--- src/rtl/result_display_scanner.sv ---
// rtl/result_display_scanner.sv - captures BNN results into a short history and scans them onto a 4-digit 7-segment display
// Optional feature macro: STATUS_DIGIT_EN (digit 3 shows status_code, history depth 3)

module result_display_scanner #(
    parameter int REFRESH_DIV = 100000,
    parameter int FLASH_LEN   = 50000000
) (
    input  logic       clk,
    input  logic       rst,
    input  logic [3:0] result_in,
    input  logic       result_ready,
    input  logic       clear,
    input  logic [3:0] status_code,
    output logic [6:0] seg,
    output logic [3:0] an,
    output logic       dp,
    output logic [7:0] result_count
);

`ifdef STATUS_DIGIT_EN
    localparam int DEPTH = 3;
`else
    localparam int DEPTH = 4;
`endif
    localparam int RW = $clog2(REFRESH_DIV);
    localparam int FW = $clog2(FLASH_LEN + 1);

    localparam logic [6:0] SEG_BLANK = 7'b1111111;
    localparam logic [6:0] SEG_DASH  = 7'b0111111;

    // Decimal digit patterns; anything above 9 is shown as a dash
    function automatic logic [6:0] dec_seg(input logic [3:0] v);
        logic [6:0] s;
        case (v)
            4'd0:    s = 7'b1000000;
            4'd1:    s = 7'b1111001;
            4'd2:    s = 7'b0100100;
            4'd3:    s = 7'b0110000;
            4'd4:    s = 7'b0011001;
            4'd5:    s = 7'b0010010;
            4'd6:    s = 7'b0000010;
            4'd7:    s = 7'b1111000;
            4'd8:    s = 7'b0000000;
            4'd9:    s = 7'b0010000;
            default: s = SEG_DASH;
        endcase
        return s;
    endfunction

`ifdef STATUS_DIGIT_EN
    // Full hexadecimal patterns for the status digit
    function automatic logic [6:0] hex_seg(input logic [3:0] v);
        logic [6:0] s;
        case (v)
            4'hA:    s = 7'b0001000;
            4'hB:    s = 7'b0000011;
            4'hC:    s = 7'b1000110;
            4'hD:    s = 7'b0100001;
            4'hE:    s = 7'b0000110;
            4'hF:    s = 7'b0001110;
            default: s = dec_seg(v);
        endcase
        return s;
    endfunction
`else
    logic unused_status;
    assign unused_status = ^status_code;
`endif

    logic                        rdy_q,   rdy_d;
    logic [DEPTH-1:0][3:0]       hval_q,  hval_d;
    logic [DEPTH-1:0]            hvld_q,  hvld_d;
    logic [7:0]                  cnt_q,   cnt_d;
    logic [FW-1:0]               flash_q, flash_d;
    logic [RW-1:0]               ref_q,   ref_d;
    logic [1:0]                  sel_q,   sel_d;
    logic [6:0]                  seg_q,   seg_d;
    logic [3:0]                  an_q,    an_d;
    logic                        dp_q,    dp_d;
    logic                        capture;
    logic [3:0]                  cur_val;
    logic                        cur_vld;

    // Result capture, history shift, counter and flash timer; clear overrides capture
    always_comb begin
        capture = result_ready && !rdy_q;
        rdy_d   = result_ready;
        hval_d  = hval_q;
        hvld_d  = hvld_q;
        cnt_d   = cnt_q;
        flash_d = flash_q;
        if (clear) begin
            hvld_d  = '0;
            cnt_d   = 8'd0;
            flash_d = '0;
        end else if (capture) begin
            hval_d  = {hval_q[DEPTH-2:0], result_in};
            hvld_d  = {hvld_q[DEPTH-2:0], 1'b1};
            if (cnt_q != 8'hFF) begin
                cnt_d = cnt_q + 8'd1;
            end
            flash_d = FLASH_LEN[FW-1:0];
        end else if (flash_q != '0) begin
            flash_d = flash_q - 1'b1;
        end
    end

    // Refresh divider and digit selector
    always_comb begin
        ref_d = ref_q + 1'b1;
        sel_d = sel_q;
        if (ref_q == RW'(REFRESH_DIV - 1)) begin
            ref_d = '0;
            sel_d = sel_q + 2'd1;
        end
    end

    // Decode the selected digit into next segment, anode and dp values
    always_comb begin
        cur_val = 4'h0;
        cur_vld = 1'b0;
        for (int i = 0; i < DEPTH; i++) begin
            if (sel_q == 2'(i)) begin
                cur_val = hval_q[i];
                cur_vld = hvld_q[i];
            end
        end
`ifdef STATUS_DIGIT_EN
        if (sel_q == 2'd3) begin
            seg_d = hex_seg(status_code);
        end else begin
            seg_d = cur_vld ? dec_seg(cur_val) : SEG_BLANK;
        end
`else
        seg_d = cur_vld ? dec_seg(cur_val) : SEG_BLANK;
`endif
        an_d = ~(4'b0001 << sel_q);
        dp_d = !((sel_q == 2'd0) && (flash_q != '0) && hvld_q[0]);
    end

    // State and registered display outputs
    always_ff @(posedge clk) begin
        if (rst) begin
            rdy_q   <= 1'b1;
            hval_q  <= '0;
            hvld_q  <= '0;
            cnt_q   <= 8'd0;
            flash_q <= '0;
            ref_q   <= '0;
            sel_q   <= 2'd0;
            seg_q   <= SEG_BLANK;
            an_q    <= 4'b1111;
            dp_q    <= 1'b1;
        end else begin
            rdy_q   <= rdy_d;
            hval_q  <= hval_d;
            hvld_q  <= hvld_d;
            cnt_q   <= cnt_d;
            flash_q <= flash_d;
            ref_q   <= ref_d;
            sel_q   <= sel_d;
            seg_q   <= seg_d;
            an_q    <= an_d;
            dp_q    <= dp_d;
        end
    end

    assign seg          = seg_q;
    assign an           = an_q;
    assign dp           = dp_q;
    assign result_count = cnt_q;

endmodule
--- config.mk ---
export PLATFORM = asap7
export DESIGN_NAME = result_display_scanner
export DESIGN_NICKNAME = d
export VERILOG_FILES = /design/src/rtl/result_display_scanner.sv
export SDC_FILE = /design/constraint.sdc
export NUM_CORES = 1
export LEC_CHECK = 0
export ABC_CLOCK_PERIOD_IN_PS = 290
export BUFFER_PORTS_ARGS = -buffer_cell BUFx2_ASAP7_75t_R
export CAP_MARGIN = 20
export CELL_PAD_IN_SITES_DETAIL_PLACEMENT = 0
export CELL_PAD_IN_SITES_GLOBAL_PLACEMENT = 1
export CORE_MARGIN = 1
export CORE_UTILIZATION = 44
export CORNER = TC
export CTS_CLUSTER_DIAMETER = 25
export DETAILED_ROUTE_END_ITERATION = 10
export GPL_TIMING_DRIVEN = 0
export MAX_ROUTING_LAYER = M5
export PLACE_DENSITY_LB_ADDON = 0.1
export SYNTH_ARGS = -nofsm -noshare
export SYNTH_HDL_FRONTEND = slang
export SYNTH_SLANG_ARGS = --single-unit
--- constraint.sdc ---
# times in ps, capacitances in fF
create_clock -name clk -period 290 [get_ports clk]
set_clock_uncertainty 10 [all_clocks]
set_input_delay 43.5 -clock clk [delete_from_list [all_inputs] [get_ports clk]]
set_output_delay 43.5 -clock clk [all_outputs]
set_load 2 [all_outputs]
==> impl_metrics.yaml <==
sta:
  setup_viol: 1
  hold_viol_final: 0
  rsz0062_at_grt: "yes"
  drv_slew: 0
  setup_ws_ps: -0.528
  clock.fmax_ghz: 3.44
  whs_ps: 6.98
  slew_headroom_pct: 78.9
  worst_pin_slew_ps: 67.4
  min_period_over_period_pct: 100
  min_period_ps: 291
run_status:
  violations: "setup timing"
  status: "finished, violations left"
synthesis:
  synthCells: 454
  synth-seq-cells: 86
  yosys.area.top_type: "DFFHQNx1"
  synth_top_area_share_pct: 41.8
  ys_types: 35
  synth.most_common_cell: "DFFHQNx1"
  ys_seq_area_share_pct: 41.8
  synth_common_cells: "86 x DFFHQNx1, 51 x INVx1, 47 x NAND2x1"
  async_reset_ff_share_pct: 0
  yosys_warnings: 1
  syn_area_per_cell_um2: 0.132
  synth_fp_nets: 466
  netlist_top_cells_area: "DFFHQNx1 42%, NAND2x1 6.9%, OA211x2 6.2%, AND3x1 4.5%, INVx1 3.7%"
  synth_ff_type: "DFFHQNx1"
  syn_area_um2: 60.0
route:
  num_vias: 4185
  m4_length_um: 62
  drc: 0
  wl_m2_um: 481
  routedWlPerCell_um: 1.71
  wl_um: 1060
  dr.pass1.iters: 3
  vias_per_cell: 6.74
  first_iter_violations: 85
  wl_m3_um: 493
  ant_nets: 0
die:
  initial_core_util_pct: 45.5
  die_h_um: 13.7
  ios: 32
  die_area_um2: 187
  die_x_um: 13.7
  rows: 42
  placeableCoreArea_um2: 132
grt:
  grt_use_total_pct: 9.49
  grt_max_degree: 14
  grt_pass1_vias: 3852
  grt-ovfl-total: 0
  grt_pass1_wl_um: 1740
worst_setup_path:
  required_ps: 333
  critPathLaunchType: "flip-flop"
  cp_max_fo: 5
  arrival_ps: 333
  cp-end-kind: "flip-flop"
  critPathKind: "reg -> reg"
pwr:
  leakage_nw: 67.5
  ir_drop_mv: 16.3
  power_density_nw_per_um2: 23700
cells_and_area:
  antenna_cells: 0
  stdcell_count: 621
  final_nets: 545
  fillers: 716
  drive_gt1_share_pct: 38.2
  syn2layout_area_growth_pct: 17.5
placement:
  port_buffers: 25
  gp_congestion: 0.566
  hpwl_um: 733
  place_inst: 563
clocking:
  clk_path_buf_depth: 2
  clk_pin_slew_ps: 27
  cts_sinks: 86
  clock_latency_ps: 65
  htree_levels: 3
  cts_made_buffers: 9
  cts_tree: "built"
  root_buffer: "BUFx4"
job:
  cap_violations: 0
worst_hold_path:
  hold_class: "in -> reg"
per-layer routing:
layer,GRT usage (%),part of all wire (%)
M2,17.3,45
M3,13.9,46
M4,1.81,5.8
M5,2.68,2.5
M6,-,0
M7,-,0
sequential cells by signal, indices dropped and copies added, names as in the netlist:
| register | cells |
|---|---|
| ref_q | 17 |
| seg | 7 |
| hvld_q | 4 |
| an | 4 |
| sel_q | 2 |
| hval_q | 16 |
| dp | 1 |
| rdy_q | 1 |
| result_count | 8 |
| flash_q | 26 |
layout make-up:
cell class / count / area, um2 / share of cell area [%]
flip-flops and latches: 86 / 25.1 / 35.6
inverters: 51 / 2.25 / 3.19
clock buffers: 13 / 1.60 / 2.28
repair buffers: 67 / 5.48 / 7.78
well taps: 84 / 2.45 / 3.48
clock inverters: 2 / 0.146 / 0.207
plain buffers: 20 / 1.62 / 2.30
multi-input cells: 298 / 31.8 / 45.1
worst paths after layout:
path / slack [ps] / end / cells after the start / start
setup / recovery: -0.5 / ref_q[16] / 5 / ref_q[2]
hold / removal: 7 / flash_q[12] / 3 / clear
setup reg to reg: -0.5 / ref_q[16] / 5 / ref_q[2]
hold reg to reg: 54 / flash_q[0] / 1 / flash_q[0]
worst max-delay path: stages, from the launching register on:
cell and delay (ps):
DFFHQNx1 65, OR4x1 46, OR4x1 52, OR5x1 49
XOR2x2 36, AND2x2 19
what timing repair did:
action                                  CTS  global route
pin swaps                                 5             5
cloned                                    0             1
endpoints found under the setup margin   27            10
setup buffers                            24            13
gates resized for setup                   6             4
hold buffers                              5             0
endpoints found under the hold margin     5             0
power by group:
part	total, mW	internal [mW]	switching (mW)
clock network	0.222	0.105	0.117
registers	0.475	0.437	0.0372
logic	0.971	0.495	0.476
logic make-up after synthesis:
| logic type | count (synthesis) | share of synthesized area [%] |
|---|---|---|
| xor+xnor | 14 | 3.79 |
| buf+inv | 71 | 6.42 |
| compound gates | 92 | 18.1 |
| flops | 86 | 41.8 |
| simple gates | 191 | 29.9 |
per-stage QoR:
stage / setup slack, ps / power [mW] / setup TNS [ps] / area (um2) / utilization (%)
after floorplan: -8.31 / 1.19 / -11.8 / 60.0 / -
after global placement: -20.1 / 1.26 / -172 / 64.2 / 48.8
after detailed placement: -22.3 / 1.26 / -193 / 64.2 / 48.8
after CTS: -1.44 / 1.58 / -1.44 / 68.8 / 52.3
after global routing: -9.52 / 1.73 / -15.4 / 70.4 / 53.5
final: -0.528 / 1.67 / -0.528 / 70.4 / 53.5
placed cells by master (no fill, tap or decap), types with 10 or more instances in the layout:
| cell type | n |
|---|---|
| NAND2x1 | 47 |
| NOR2x1 | 18 |
| AND3x1 | 30 |
| OR3x1 | 24 |
| OA211x2 | 32 |
| INVx1 | 50 |
| AND2x2 | 23 |
| AOI21x1 | 10 |
| OR2x2 | 10 |
| BUFx3 | 39 |
| AO21x1 | 16 |
| DFFHQNx1 | 85 |
| BUFx2 | 46 |
| OA21x2 | 10 |
Power figures use the tool's default switching activity.
